$ cat config.mk
export PLATFORM = ihp-sg13g2
export DESIGN_NAME = sync_fifo_ctrl
export DESIGN_NICKNAME = d
export VERILOG_FILES = /design/src/rtl/sync_fifo_ctrl.sv
export SDC_FILE = /design/constraint.sdc
export NUM_CORES = 1
export LEC_CHECK = 0
export ABC_AREA = 0
export BUFFER_PORTS_ARGS = -buffer_cell sg13g2_buf_1
export CAP_MARGIN = 30
export CORE_AREA = 18 18 81 84
export DETAILED_ROUTE_END_ITERATION = 12
export DIE_AREA = 0 0 99 102
export SLEW_MARGIN = 20
export SYNTH_ARGS = -nofsm -noshare
export SYNTH_HDL_FRONTEND = slang
export SYNTH_SLANG_ARGS = --single-unit
$ cat constraint.sdc
create_clock -name clk -period 1.38 [get_ports clk]
set_clock_uncertainty 0.15 [all_clocks]
set_input_delay 0.138 -clock clk [delete_from_list [all_inputs] [get_ports clk]]
set_output_delay 0.138 -clock clk [all_outputs]
set_load 0.01 [all_outputs]
$ cat src/rtl/sync_fifo_ctrl.sv
// Fire-driven micro-pipeline FIFO controller with an output-delay line on the last stage.
// Optional status outputs (o_count, o_err) are built when SYNC_FIFO_CTRL_STATUS_EN is defined.
module sync_fifo_ctrl #(
    parameter int unsigned DEPTH   = 3,
    parameter int unsigned OUT_DLY = 2
) (
    input  logic                         clk,
    input  logic                         rst,
    input  logic                         i_drive,
    output logic                         o_free,
    output logic                         o_ready,
    output logic                         o_driveNext,
    input  logic                         i_freeNext,
`ifdef SYNC_FIFO_CTRL_STATUS_EN
    output logic [$clog2(DEPTH+1)-1:0]   o_count,
    output logic                         o_err,
`endif
    output logic [DEPTH-1:0]             o_fire_n
);

    logic [DEPTH-1:0]   v;
    logic [DEPTH-1:0]   v_nxt;
    logic [DEPTH-1:0]   fire_nxt;
    logic               sent;
    logic               sent_nxt;
    logic [OUT_DLY-1:0] dl;
    logic [OUT_DLY-1:0] dl_nxt;
    logic               free_nxt;
    logic               accept;

    assign o_ready = !v[0];
    assign accept  = i_freeNext && v[DEPTH-1] && sent;

    // Token movement: every stage decides from registered occupancy only.
    always_comb begin
        v_nxt    = v;
        fire_nxt = '0;
        free_nxt = v[0] && !v[1];
        if (i_drive && !v[0]) begin
            v_nxt[0]    = 1'b1;
            fire_nxt[0] = 1'b1;
        end
        for (int unsigned k = 0; k < DEPTH - 1; k++) begin
            if (v[k] && !v[k+1]) begin
                v_nxt[k]      = 1'b0;
                v_nxt[k+1]    = 1'b1;
                fire_nxt[k+1] = 1'b1;
            end
        end
        if (accept) begin
            v_nxt[DEPTH-1] = 1'b0;
        end
    end

    // Delay line is fed with the next-cycle last-stage fire so its tail lines up with o_driveNext.
    always_comb begin
        dl_nxt    = dl << 1;
        dl_nxt[0] = fire_nxt[DEPTH-1];
        sent_nxt  = sent;
        if (dl[OUT_DLY-1]) begin
            sent_nxt = 1'b1;
        end
        if (accept) begin
            sent_nxt = 1'b0;
        end
    end

    always_ff @(posedge clk) begin
        if (rst) begin
            v           <= '0;
            sent        <= 1'b0;
            dl          <= '0;
            o_fire_n    <= '0;
            o_free      <= 1'b0;
            o_driveNext <= 1'b0;
        end else begin
            v           <= v_nxt;
            sent        <= sent_nxt;
            dl          <= dl_nxt;
            o_fire_n    <= fire_nxt;
            o_free      <= free_nxt;
            o_driveNext <= dl[OUT_DLY-1];
        end
    end

`ifdef SYNC_FIFO_CTRL_STATUS_EN
    localparam int unsigned CNT_W = $clog2(DEPTH + 1);

    logic [CNT_W-1:0] count_nxt;
    logic             err_nxt;

    // Count tracks the occupancy being registered; error is sticky until reset.
    always_comb begin
        count_nxt = '0;
        for (int unsigned k = 0; k < DEPTH; k++) begin
            count_nxt = count_nxt + CNT_W'(v_nxt[k]);
        end
        err_nxt = o_err || (i_drive && v[0]) || (i_freeNext && !accept);
    end

    always_ff @(posedge clk) begin
        if (rst) begin
            o_count <= '0;
            o_err   <= 1'b0;
        end else begin
            o_count <= count_nxt;
            o_err   <= err_nxt;
        end
    end
`endif

endmodule

$ cat ihp-sg13g2_excerpts/config.mk
# Some lines of ihp-sg13g2/config.mk
# A value set with ?= is a default, which the design's own settings replace.
export DONT_USE_CELLS += \
sg13g2_lgcp_1 \
sg13g2_sighold \
sg13g2_slgcp_1 \
sg13g2_dfrbp_2
export IO_PLACER_V ?= Metal2
export IO_PLACER_H ?= Metal3
export CORE_MARGIN ?= 17.5
export PLACE_DENSITY ?= 0.65
export MIN_ROUTING_LAYER    ?= Metal2
export MAX_ROUTING_LAYER    ?= Metal5
$ cat ihp-sg13g2_excerpts/tech.lef
# Some lines of ihp-sg13g2/lef/sg13g2_tech.lef
LAYER Metal2
  TYPE ROUTING ;
  DIRECTION VERTICAL ;
  PITCH 0.48 ;
  WIDTH 0.20 ;
END Metal2
LAYER Metal3
  TYPE ROUTING ;
  DIRECTION HORIZONTAL ;
  PITCH 0.42 ;
  WIDTH 0.20 ;
END Metal3
LAYER Metal4
  TYPE ROUTING ;
  DIRECTION VERTICAL ;
  PITCH 0.48 ;
  WIDTH 0.20 ;
END Metal4
LAYER Metal5
  TYPE ROUTING ;
  DIRECTION HORIZONTAL ;
  PITCH 0.42 ;
  WIDTH 0.20 ;
END Metal5
# Some lines of ihp-sg13g2/lef/sg13g2_stdcell.lef
SITE CoreSite
  CLASS CORE ;
  SIZE 0.48 BY 3.78 ;
END CoreSite
$ cat ihp-sg13g2_excerpts/setRC.tcl
# Some lines of ihp-sg13g2/setRC.tcl
# Resistance in kohm and capacitance in pF, per um of wire. Final timing uses extracted values instead.
set_layer_rc -layer Metal2 -resistance 2.53519E-03 -capacitance 1.69121E-04
set_layer_rc -layer Metal3 -resistance 1.54329E-03 -capacitance 1.82832E-04
set_layer_rc -layer Metal4 -resistance 6.31424E-04 -capacitance 1.66454E-04
set_layer_rc -layer Metal5 -resistance 6.84051E-04 -capacitance 8.57431E-05
set_wire_rc -signal -resistance 2.07259E-03 -capacitance 1.73072E-04
set_wire_rc -clock -resistance 2.48603E-03 -capacitance 1.44812E-04
$ cat ihp-sg13g2_excerpts/cells.lib
/* An excerpt, not the whole library; the values are those that the flow read. Cells: for some kinds
   of gate, the type with the most total area after synthesis of run 1. It also covers part of the
   worst setup path after synthesis of run 1. Delay tables are given for some arcs of that path, cut
   to the rows and columns near its slews and loads. Everything else is left out. */
/* ihp-sg13g2/lib/sg13g2_stdcell_typ_1p20V_25C.lib */
library (sg13g2_stdcell_typ_1p20V_25C) {
  delay_model : table_lookup;
  capacitive_load_unit (1,pf);
  leakage_power_unit : "1pW";
  time_unit : "1ns";
  voltage_unit : "1V";
  nom_temperature : 25;
  nom_voltage : 1.2;
  operating_conditions (sg13g2_stdcell_typ_1p20V_25C) {
    process : 1;
    temperature : 25;
    voltage : 1.2;
  }
  lu_table_template (TIMING_DELAY_7x7ds1) {
    variable_1 : input_net_transition;
    variable_2 : total_output_net_capacitance;
  }
  cell (sg13g2_a21oi_1) {
    area : 9.072;
    cell_leakage_power : 114.477;
    pin (Y) {
      direction : "output";
      function : "!((A1*A2)+B1)";
      max_capacitance : 0.3;
    }
    pin (A1) {
      direction : "input";
      capacitance : 0.00301392;
    }
    pin (A2) {
      direction : "input";
      capacitance : 0.00304949;
    }
    pin (B1) {
      direction : "input";
      capacitance : 0.00287829;
    }
  }
  cell (sg13g2_and3_1) {
    area : 12.7008;
    pin (X) {
      direction : "output";
      function : "(A*B*C)";
      max_capacitance : 0.3;
      timing () {
        related_pin : "A";
        timing_sense : positive_unate;
        timing_type : combinational;
        cell_fall (TIMING_DELAY_7x7ds1) {
          index_1 ("0.0186, 0.0966");
          index_2 ("0.001, 0.0234");
          values ( \
            "0.0603311, 0.11736", \
            "0.0950463, 0.153547" \
          );
        }
      }
    }
    pin (A) {
      direction : "input";
      capacitance : 0.00253572;
    }
    pin (B) {
      direction : "input";
      capacitance : 0.00251441;
    }
    pin (C) {
      direction : "input";
      capacitance : 0.00252248;
    }
  }
  cell (sg13g2_buf_8) {
    area : 23.5872;
    cell_leakage_power : 692.69;
    pin (X) {
      direction : "output";
      function : "A";
      max_capacitance : 2.4;
    }
    pin (A) {
      direction : "input";
      capacitance : 0.00856578;
    }
  }
  cell (sg13g2_dfrbpq_1) {
    area : 48.9888;
    cell_leakage_power : 510.516;
    pin (Q) {
      direction : "output";
      function : "IQ";
      max_capacitance : 0.3;
      timing () {
        related_pin : "CLK";
        timing_sense : non_unate;
        timing_type : rising_edge;
        cell_fall (TIMING_DELAY_7x7ds1) {
          index_1 ("0.0186, 0.0966, 0.174");
          index_2 ("0.001, 0.0234, 0.039");
          values ( \
            "0.154285, 0.209118, 0.243731", \
            "0.191894, 0.246853, 0.281603", \
            "0.217177, 0.272107, 0.306819" \
          );
        }
      }
    }
    pin (CLK) {
      direction : "input";
      capacitance : 0.00276968;
    }
    pin (D) {
      direction : "input";
      capacitance : 0.00141962;
    }
    pin (RESET_B) {
      direction : "input";
      capacitance : 0.00508666;
    }
    ff (IQ,IQN) {
      clear : "RESET_B'";
      clocked_on : "CLK";
      next_state : "D";
    }
  }
  cell (sg13g2_nor2_1) {
    area : 7.2576;
    cell_leakage_power : 82.9235;
    pin (Y) {
      direction : "output";
      function : "!(A+B)";
      max_capacitance : 0.3;
    }
    pin (A) {
      direction : "input";
      capacitance : 0.00304068;
    }
    pin (B) {
      direction : "input";
      capacitance : 0.00291906;
    }
  }
  cell (sg13g2_nor3_1) {
    area : 9.072;
    pin (Y) {
      direction : "output";
      function : "!(A+B+C)";
      max_capacitance : 0.3;
      timing () {
        related_pin : "B";
        timing_sense : negative_unate;
        timing_type : combinational;
        cell_rise (TIMING_DELAY_7x7ds1) {
          index_1 ("0.0186, 0.0966");
          index_2 ("0.001, 0.0234");
          values ( \
            "0.0713288, 0.270165", \
            "0.0964829, 0.298894" \
          );
        }
      }
    }
    pin (A) {
      direction : "input";
      capacitance : 0.00301098;
    }
    pin (B) {
      direction : "input";
      capacitance : 0.00302226;
    }
    pin (C) {
      direction : "input";
      capacitance : 0.00289876;
    }
  }
}
==> Cells and area after synthesis of run 1, for the excerpt's cell types <==
{ "synth_cell_usage": {"columns": ["cell_type", "count", "area_um2"], "rows": [
  ["dfrbpq_1", 9, 440.9],
  ["nor2_1", 4, 29.0],
  ["nor3_1", 3, 27.2],
  ["buf_8", 1, 23.6],
  ["a21oi_1", 2, 18.1],
  ["and3_1", 1, 12.7],
  ["other types (6)", 11, 83.5],
  ["total", 31, 635.0]
]} }

==> Slew, load and delay along the worst setup path after synthesis of run 1 <==
Ideal clock, no wire load.
{ "synth_launch": {"path_kind": "register to register", "launch_clock_arrival_ns": 0.0000} }
{ "synth_arcs": {"columns": ["cell_type", "arc", "edge_in_out", "input_transition_ns", "fanout", "load_cap_pF", "cell_delay_ns"], "rows": [
  ["dfrbpq_1", "CLK to Q", "rise to fall", 0.0000, 4, 0.0115, 0.1710],
  ["and3_1", "A to X", "fall to fall", 0.0446, 2, 0.0061, 0.0849],
  ["nor3_1", "B to Y", "fall to rise", 0.0310, 1, 0.0014, 0.0790]
]} }
{ "synth_path_end": {"arrival_time_ns": 0.3349, "t_required_ns": 1.1015, "setup_slack_ns": 0.7666} }

==> results of run 1 <==
[per-layer routing]
| metal | vias up | track usage |
|---|---|---|
| Metal1 | 134 | - |
| Metal2 | 94 | 0.0418 |
| Metal3 | 0 | 0.0234 |
| Metal4 | 0 | 0 |
| Metal5 | - | 0 |
[cell families (layout without fill, tap and decap cells)]
group	Yosys count	count (layout)
other	1	9
buffers and inverters	5	18
AOI/OAI and AO/OA	2	2
and+or+nand+nor	14	14
DFF	9	9
[state kept, by name, summed over array words and instances (netlist names)]
name         cells
v                3
o_fire_n         2
o_driveNext      1
sent             1
dl               2
[cells in the mapped netlist]
cell type | n | share of area
nor2_1 | 4 | 0.046
buf_1 | 2 | 0.023
inv_1 | 2 | 0.017
nand2b_1 | 2 | 0.029
nor3_1 | 3 | 0.043
nand2_1 | 2 | 0.023
nor2b_1 | 2 | 0.029
dfrbpq_1 | 9 | 0.69
buf_8 | 1 | 0.037
a21oi_1 | 2 | 0.029
tiehi | 1 | 0.011
and3_1 | 1 | 0.020
[cell usage in the layout (no fill, tap or decap)]
cell type and n:
a21oi_1 2, nand2_1 2, nor3_1 3, inv_1 3, and3_1 1, tiehi 9, nor2b_1 2, buf_2 3
nand2b_1 2, buf_1 10, nor2_1 4, dlygate4sd3_1 2, dfrbpq_1 9
[worst min-delay path by stage]
stage	startpoint	end	slack (ps)	depth (start not counted)
2_1_floorplan	i_drive	o_fire_n[0]	90	2
3_3_place_gp	rst	v[0]	110	2
5_1_grt	i_freeNext	v[2]	100	3
6_report	i_freeNext	sent	90	3
4_1_cts	i_freeNext	sent	80	3
3_5_place_dp	rst	v[0]	120	2
[power by group through the flow]
| stage | combinational [mW] | sequential (mW) | clock [mW] |
|---|---|---|---|
| after floorplan | 0.0143 | 0.372 | 0 |
| after global placement | 0.0189 | 0.372 | 0 |
| after detailed placement | 0.0193 | 0.372 | 0 |
| after CTS | 0.0228 | 0.366 | 0.105 |
| after global routing | 0.0266 | 0.366 | 0.117 |
| final | 0.0226 | 0.366 | 0.0997 |
[repair_timing]
| action | CTS | global route |
|---|---|---|
| resized for setup | 0 | 0 |
| endpoints found under the hold margin | 2 | 0 |
| setup buffers | 0 | 0 |
| hold buffers | 2 | 0 |
[layout make-up]
type | count | area (sq um)
clock buffer | 3 | 27.2
clock inverter | 1 | 5.44
fill | 299 | 3220
inverter | 2 | 10.9
multi-input combinational | 16 | 138
sequential | 9 | 441
tie | 9 | 65.3
timing repair buffer | 12 | 105
[stage by stage]
step	setup slack, ps	std cells	power [mW]	utilization	cell area [sq um]
detailed placement	625	46	0.391	0.181	728
CTS	411	52	0.494	0.198	793
global route	380	52	0.510	0.198	793
global placement	641	46	0.391	0.181	728
floorplan	767	39	0.386	-	693
finish	425	52	0.489	0.198	793
[critical path, stage by stage]
cell,delay [ps]
dlygate4sd3_1,360
buf_1,70
buf_1,140
nor3_1,120
==> metrics.txt, run 1 <==
Routed Antenna Nets 0; Final min period 955 ps; sequential fraction of the synthesis area 0.694; synth unique cells 12; Hold WS 89.3 ps; CP Capture Type flop; gpl congestion 0.452; Residual DRC 0; number of max-cap violations 0; core area roughly 4000 sq um; Via Count 228; LEAKAGE 199 nW; worst endpoint required time 1260 ps; clk sinks 9; Worst Path Max Fanout 8; FF-to-FF End v[2]; post-synthesis compound-gate area fraction 0.0286; wire length of the first global-routing pass 1570 um; nets 57; gr ovfl total 0; clock-pin slew on the worst setup and hold paths 50 ps; Clock Latency Late Sink 160 ps; switching fraction of total power 0.143; wire length on Metal3 around 390 um; max-fanout violation count 0; relative slew slack 0.942; First-pass DRT Iterations 2; routed wire length 866 um; area share of and/or/nand/nor cells after synthesis 0.189; clock share of power 0.204; flops & latches, synth 9; origin of the worst setup path rst; Flop pwr share 0.750; uppermost layer routed Metal3; Initial Util 0.158; status finished clean; CP Capture Point v[2]; DP HPWL 716 um; Worst-Margin Slew 147 ps; wire length on Metal2 479 um; cell internal pwr 0.419 mW; mapped cell area about 640 sq um; combinational share of power 0.046; ant diodes 0; I/O pins 10; Fmax 1050 MHz; max-slew violation count 0; initial DRC count 8; final setup violation count 0; Setup Crit Path Kind input pin to flop; number of global-route vias before repair 257; antenna violations before repair 0; Reg2Reg Depth 2; H-tree lvl count 1; XOR/XNOR share of the synthesized area 0; r2r setup slk 700 ps; TritonCTS Buffers 3; row cnt 17; clock root cell buf_2; maximum VDD drop 1620 uV; Synth Instances 31; WL Metal4 0 um; Bufs on Longest Clock Path 2; period utilization 0.692; Final TNS setup 0 ps; Worst Hold Class input pin to flop; Mean Syn Cell Area 20.5 sq um; n_taps 0; largest net degree at the start of global routing 9; Die X 99 um; Die Ht 102 um; CTS tree done; final hold violations 0; synthesis warning total 1; RSZ-0062 raised after global routing no; layout cell share with drive strength beyond 1 0.0577; die area 10100 sq um; Routed wire per std cell 16.7 um; reg2reg start v[2]; pwr/cell area approximately 620 nW/um^2; IO buf count 9; mux cell area share after synthesis 0; Tot GR Track Use 0.0159; Syn-to-layout area delta 24.9%; NetSw 0.0698 mW; Critical Path Source Type input pin; main combinational cell family by area after synthesis simple AND/OR/NAND/NOR gates; Worst Path Arrival 830 ps; Vias/cell 4.38
Power figures use the tool's default switching activity.
==> run 2: changes to the inputs <==
--- a/config.mk
+++ b/config.mk
@@ -5,7 +5,7 @@
 export SDC_FILE = /design/constraint.sdc
 export NUM_CORES = 1
 export LEC_CHECK = 0
-export ABC_AREA = 0
+export ABC_AREA = 1
 export BUFFER_PORTS_ARGS = -buffer_cell sg13g2_buf_1
 export CAP_MARGIN = 30
 export CORE_AREA = 18 18 81 84
==> constraint.sdc (replaced) <==
create_clock -name clk -period 0.8 [get_ports clk]
set_clock_uncertainty 0.15 [all_clocks]
set_input_delay 0.08 -clock clk [delete_from_list [all_inputs] [get_ports clk]]
set_output_delay 0.08 -clock clk [all_outputs]
set_load 0.01 [all_outputs]
==> run 2 against run 1 <==
  * Clock-buffer cell count is the same
  * First-iteration DRC count is 50% lower
  * Synthesized cell count is 6.5% higher
  * Register-to-register slack worse by 570 ps
  * Sequential power up 75%
  * Wire length grew 3.2%
  * Critical path type unchanged
==> metrics.txt, run 2 <==
synth unique cells 14; CP Capture Type flop; sequential fraction of the synthesis area 0.646; Fmax between 1000 and 1500 MHz; Reg2Reg Depth 3; Die X 99 um; DP HPWL 791 um; final hold violations 0; wire length of the first global-routing pass 1490 um; Vias/cell roughly 4.1; Pwr Total 0.857 mW; Bufs on Longest Clock Path 2; most frequent cells in the layout 9 x tiehi, 9 x buf_1, 8 x dfrbpq_1, 4 x nor3_1, 4 x buf_2; uppermost layer routed Metal3; Syn-to-layout area delta 18.1%; number of global-route vias before repair between 200 and 300; # placed instances 48; max-slew violation count 0; First-pass DRT Iterations 2; gpl congestion 0.436; Worst Path Arrival 620 ps; Final TNS setup 0 ps; Critical Path Source Type input pin; Synth Instances 33; H-tree lvl count 1; FF-to-FF End v[2]; status finished clean; dominant cell type by area after synthesis dfrbpq_1; Residual DRC 0; finished layout cell area just over 800 sq um; maximum VDD drop slightly above 3000 uV; synthesis warning total 1; TritonCTS Buffers 3; post-layout util 0.201; period utilization 0.937; clock root cell buf_2; Routed wire per std cell 16.9 um; largest registers v x3, dl x2, o_fire_n x2; Final min period 749 ps; LEAKAGE 200 nW; largest net degree at the start of global routing 8; number of max-cap violations 0; WL Metal4 0 um; die area 10100 sq um; Via Count 219; Setup Crit Path Kind input pin to flop; routed wire length around 900 um; Die Ht 102 um; Routed Antenna Nets 0; ys flop type dfrbpq_1; Worst Hold Class input pin to flop; Top reg by flops v; dominant cells by area after synthesis dfrbpq_1 65%, buf_16 6.6%, nor3_1 5.3%, nor2b_1 4.0%, nand2_2 3.2%; worst endpoint required time around 670 ps; Post-synth top cells 9 x dfrbpq_1, 4 x nor3_1, 3 x nor2_1, 3 x nor2b_1; wire length on Metal3 352 um; wire length on Metal2 541 um; row cnt 17; Placed Area roughly 750 sq um; max-fanout violation count 0; Worst-Margin Slew 148 ps; relative slew slack 0.941; final setup violation count 0; hold path cells 3; count leader, synth dfrbpq_1; nets between 50 and 60; hold path start i_freeNext; IO buf count 9; Initial Util 0.170; non-filler cells, final 53; reg2reg start v[2]; pwr/cell area 1060 nW/um^2; layout cell share with drive strength beyond 1 0.189; core area 4010 sq um; ant diodes 0; top-area cell type share of the netlist area 0.646; Tot GR Track Use 0.0146; Clock Latency Late Sink 150 ps; Post-CTS Hold Buffers 1; initial DRC count 4; antenna violations before repair 0; Mean Syn Cell Area 20.7 sq um; gr ovfl total 0; RSZ-0062 raised after global routing no; CTS tree done; Worst Path Max Fanout 2; Post-CTS Repair Setup Buffers 0; r2r setup slk 130 ps; n_taps 0; flops & latches, synth 9; mapped cell area 682 sq um; Largest register FFs 3; clock-pin slew on the worst setup and hold paths 50 ps; clk sinks 9; I/O pins 10; Worst Hold Endpoint sent
## run 2: cell type report
type / count / area [sq um]
fill: 297 / 3200
sequential: 9 / 443
multi-input combinational: 16 / 145
timing repair buffer: 11 / 90.7
tie: 9 / 65.3
inverter: 4 / 29.0
clock buffer: 3 / 27.2
clock inverter: 1 / 5.44
## run 2: metrics by stage
stage / hold slack, ps / setup slack, ps
floorplan: 37.2 / 185
global route: -1.63 / 6.14
finish: 5.70 / 50.7
global placement: 121 / 153
detailed placement: 115 / 126
CTS: 1.71 / 18.1
## run 2: how the worst max path moves through the flow
stage / start / end / slack, ps / depth (start not counted)
5_1_grt: i_drive / o_fire_n[0] / 6 / 4
3_5_place_dp: rst / o_fire_n[1] / 130 / 3
4_1_cts: v[0] / o_ready / 20 / 2
6_report: i_drive / o_fire_n[0] / 50 / 4
3_3_place_gp: rst / o_fire_n[1] / 150 / 3
2_1_floorplan: v[1] / v[0] / 180 / 4
## run 2: worst max-delay path, cell delays in order
cell           delay, ps
dlygate4sd3_1        350
buf_1                 70
inv_1                 40
nor3_1                80
## run 2: routing by layer
layer	track usage	up-vias
Metal1	-	136
Metal2	0.0390	83
Metal3	0.0212	0
Metal4	0	0
Metal5	0	-
## run 2: what timing repair did
| action | CTS | global route |
|---|---|---|
| hold endpoints to repair | 2 | 1 |
| endpoints found under the setup margin | 0 | 1 |
| gates resized for setup | 0 | 2 |
## run 2: kinds of logic (layout without fill, tap and decap cells)
kind of cell,count (synthesis),count (layout),synth area share
flops,9,9,0.646
buf+inv,7,19,0.130
compound gates,2,2,0.0346
simple gates,14,14,0.178
other cells,1,9,0.0106
## run 2: report_power, final
part           internal (mW)  switching, mW  total (mW)
combinational         0.0209         0.0283      0.0493
sequential             0.632        0.00775       0.640
clock                 0.0780         0.0897       0.168
total                  0.731          0.126       0.857
==> run 3: changes to the inputs <==
--- a/config.mk
+++ b/config.mk
@@ -11,6 +11,7 @@
 export CORE_AREA = 18 18 81 84
 export DETAILED_ROUTE_END_ITERATION = 12
 export DIE_AREA = 0 0 99 102
+export RECOVER_POWER = 100
 export SLEW_MARGIN = 20
 export SYNTH_ARGS = -nofsm -noshare
 export SYNTH_HDL_FRONTEND = slang
==> constraint.sdc (replaced) <==
create_clock -name clk -period 0.8 [get_ports clk]
set_clock_uncertainty 0.15 [all_clocks]
set_input_delay 0 -clock clk [delete_from_list [all_inputs] [get_ports clk]]
set_output_delay 0 -clock clk [all_outputs]
set_load 0.01 [all_outputs]
==> run 3 against run 2 <==
  * Hold slack better by 120 ps
  * Combinational power increased by 14%
  * Sequential share of layout area fell by 3.5 points
  * Core utilization rose by 1.3 points
  * Non-clock buffer count rose by 4
  * Global-route usage is 0.052 points higher
  * Worst setup slack better by 9.3 ps
  * Critical path type unchanged
  * Largest cell class unchanged
==> metrics.txt, run 3 (synthesis results as in run 2) <==
final hold violations 0; Initial Util 0.170; initial DRC count 25; antenna violations before repair 0; die area 10100 sq um; Syn-to-layout area delta 25.5%; max-slew violation count 0; Final min period 740 ps; layout cell share with drive strength beyond 1 0.0877; H-tree lvl count 1; clock root cell buf_2; crit path cell chain buf_1 -> dlygate4sd3_1 -> buf_1 -> nor2_1; fillers 296; Worst Hold Class flop to flop; Top reg by flops v; gpl congestion ~0.44; hold path start dl[0]; Largest register FFs 3; post-place setup slack 138 ps; hold path cells 1; n_taps 0; wire length on Metal2 ~570 um; Worst-Margin Slew 92.2 ps; LEAKAGE 198 nW; crit path max-delay cell type dlygate4sd3_1; maximum VDD drop just over 6000 uV; ant diodes 0; TritonCTS Buffers 3; Worst path most repeated cell buf_1; row cnt 17; status finished clean; worst endpoint required time 680 ps; Reg2Reg Depth 4; routed wire length 920 um; CTS tree done; largest net degree at the start of global routing 6; CP Capture Type flop; IO buf count 9; Bufs on Longest Clock Path 2; final setup violation count 0; Worst Path Arrival 620 ps; nets 62; CP peak stage delay between 300 and 400 ps; post-layout util 0.214; Routed wire per std cell 16.1 um; # placed instances 48; Fmax between 1000 and 1500 MHz; clk sinks 9; I/O pins 10; Setup WS post-layout 60.0 ps; wire length of the first global-routing pass 1560 um; Clock Latency Late Sink around 150 ps; Die Ht 102 um; commonest non-fill, non-tap cell in the layout buf_1; core area 4010 sq um; Post-CTS Repair Setup Buffers 0; max-fanout violation count 0; Die X 99 um; period utilization 0.925; origin of the worst setup path rst; wire length on Metal3 341 um; Residual DRC 0; Vias/cell 4.09; Routed Antenna Nets 0; First-pass DRT Iterations 3; largest registers v x3, dl x2, o_fire_n x2; Worst Path Max Fanout 3; number of global-route vias before repair 261; gr ovfl total 0; clock-pin slew on the worst setup and hold paths 50 ps; relative slew slack 0.963; pwr/cell area around 1000 nW/um^2; most frequent cells in the layout 10 x buf_1, 9 x dfrbpq_1, 9 x tiehi; Tot GR Track Use 0.0151; Critical Path Source Type input pin; RSZ-0062 raised after global routing no; non-filler cells, final 57; Final TNS setup 0 ps; uppermost layer routed Metal4; number of max-cap violations 0; reg2reg start v[1]; Setup Crit Path Kind input pin to flop; Via Count 233; WL Metal4 7 um; Pwr Total 0.862 mW
==> run 3: cell types whose count changed in the layout (fill, tap and decap cells not counted), sizes merged <==
cell / before / now
dlygate4sd3: 1 / 4
dlygate4sd2: 0 / 1
==> run 3: final timing paths <==
kind	endpoint	slack, ps
max	o_fire_n[1]	60
min	dl[1]	130
min reg2reg	dl[1]	130
max reg2reg	v[0]	100
==> run 3: per-stage QoR <==
stage,hold WS [ps],cell area [sq um]
after floorplan,-42.8,740
after global placement,32.7,753
after detailed placement,31.8,753
after CTS,134,867
after global routing,138,856
final,129,856
==> run 3: power by group <==
part           switching (mW)  internal [mW]
sequential            0.00718          0.631
combinational          0.0278         0.0285
clock                  0.0892         0.0780
==> run 3: per-layer routing <==
| metal | track usage | up-vias |
|---|---|---|
| Metal1 | - | 145 |
| Metal2 | 0.0437 | 86 |
| Metal3 | 0.0193 | 2 |
| Metal4 | 0 | 0 |
| Metal5 | 0 | - |
==> run 3: cell type report <==
cell class | count | area (sq um) | area share
clock inverters | 1 | 5.44 | 0.00636
inverters | 4 | 27.2 | 0.0318
multi-input cells | 16 | 138 | 0.161
tie cells | 9 | 65.3 | 0.0763
repair buffers | 15 | 152 | 0.178
clock buffers | 3 | 27.2 | 0.0318
flip-flops and latches | 9 | 441 | 0.515
==> run 3: worst max-delay path, delay by kind of cell <==
kind | cells | cell delay (ps)
and+or+nand+nor | 1 | 60
buffers and inverters | 3 | 570
==> run 3: timing repair <==
| action | 4_1_cts | 5_1_grt |
|---|---|---|
| hold endpoints to repair | 6 | 0 |
| endpoints found under the setup margin | 0 | 4 |
| resized for setup | 0 | 1 |
| hold buffers | 5 | 0 |
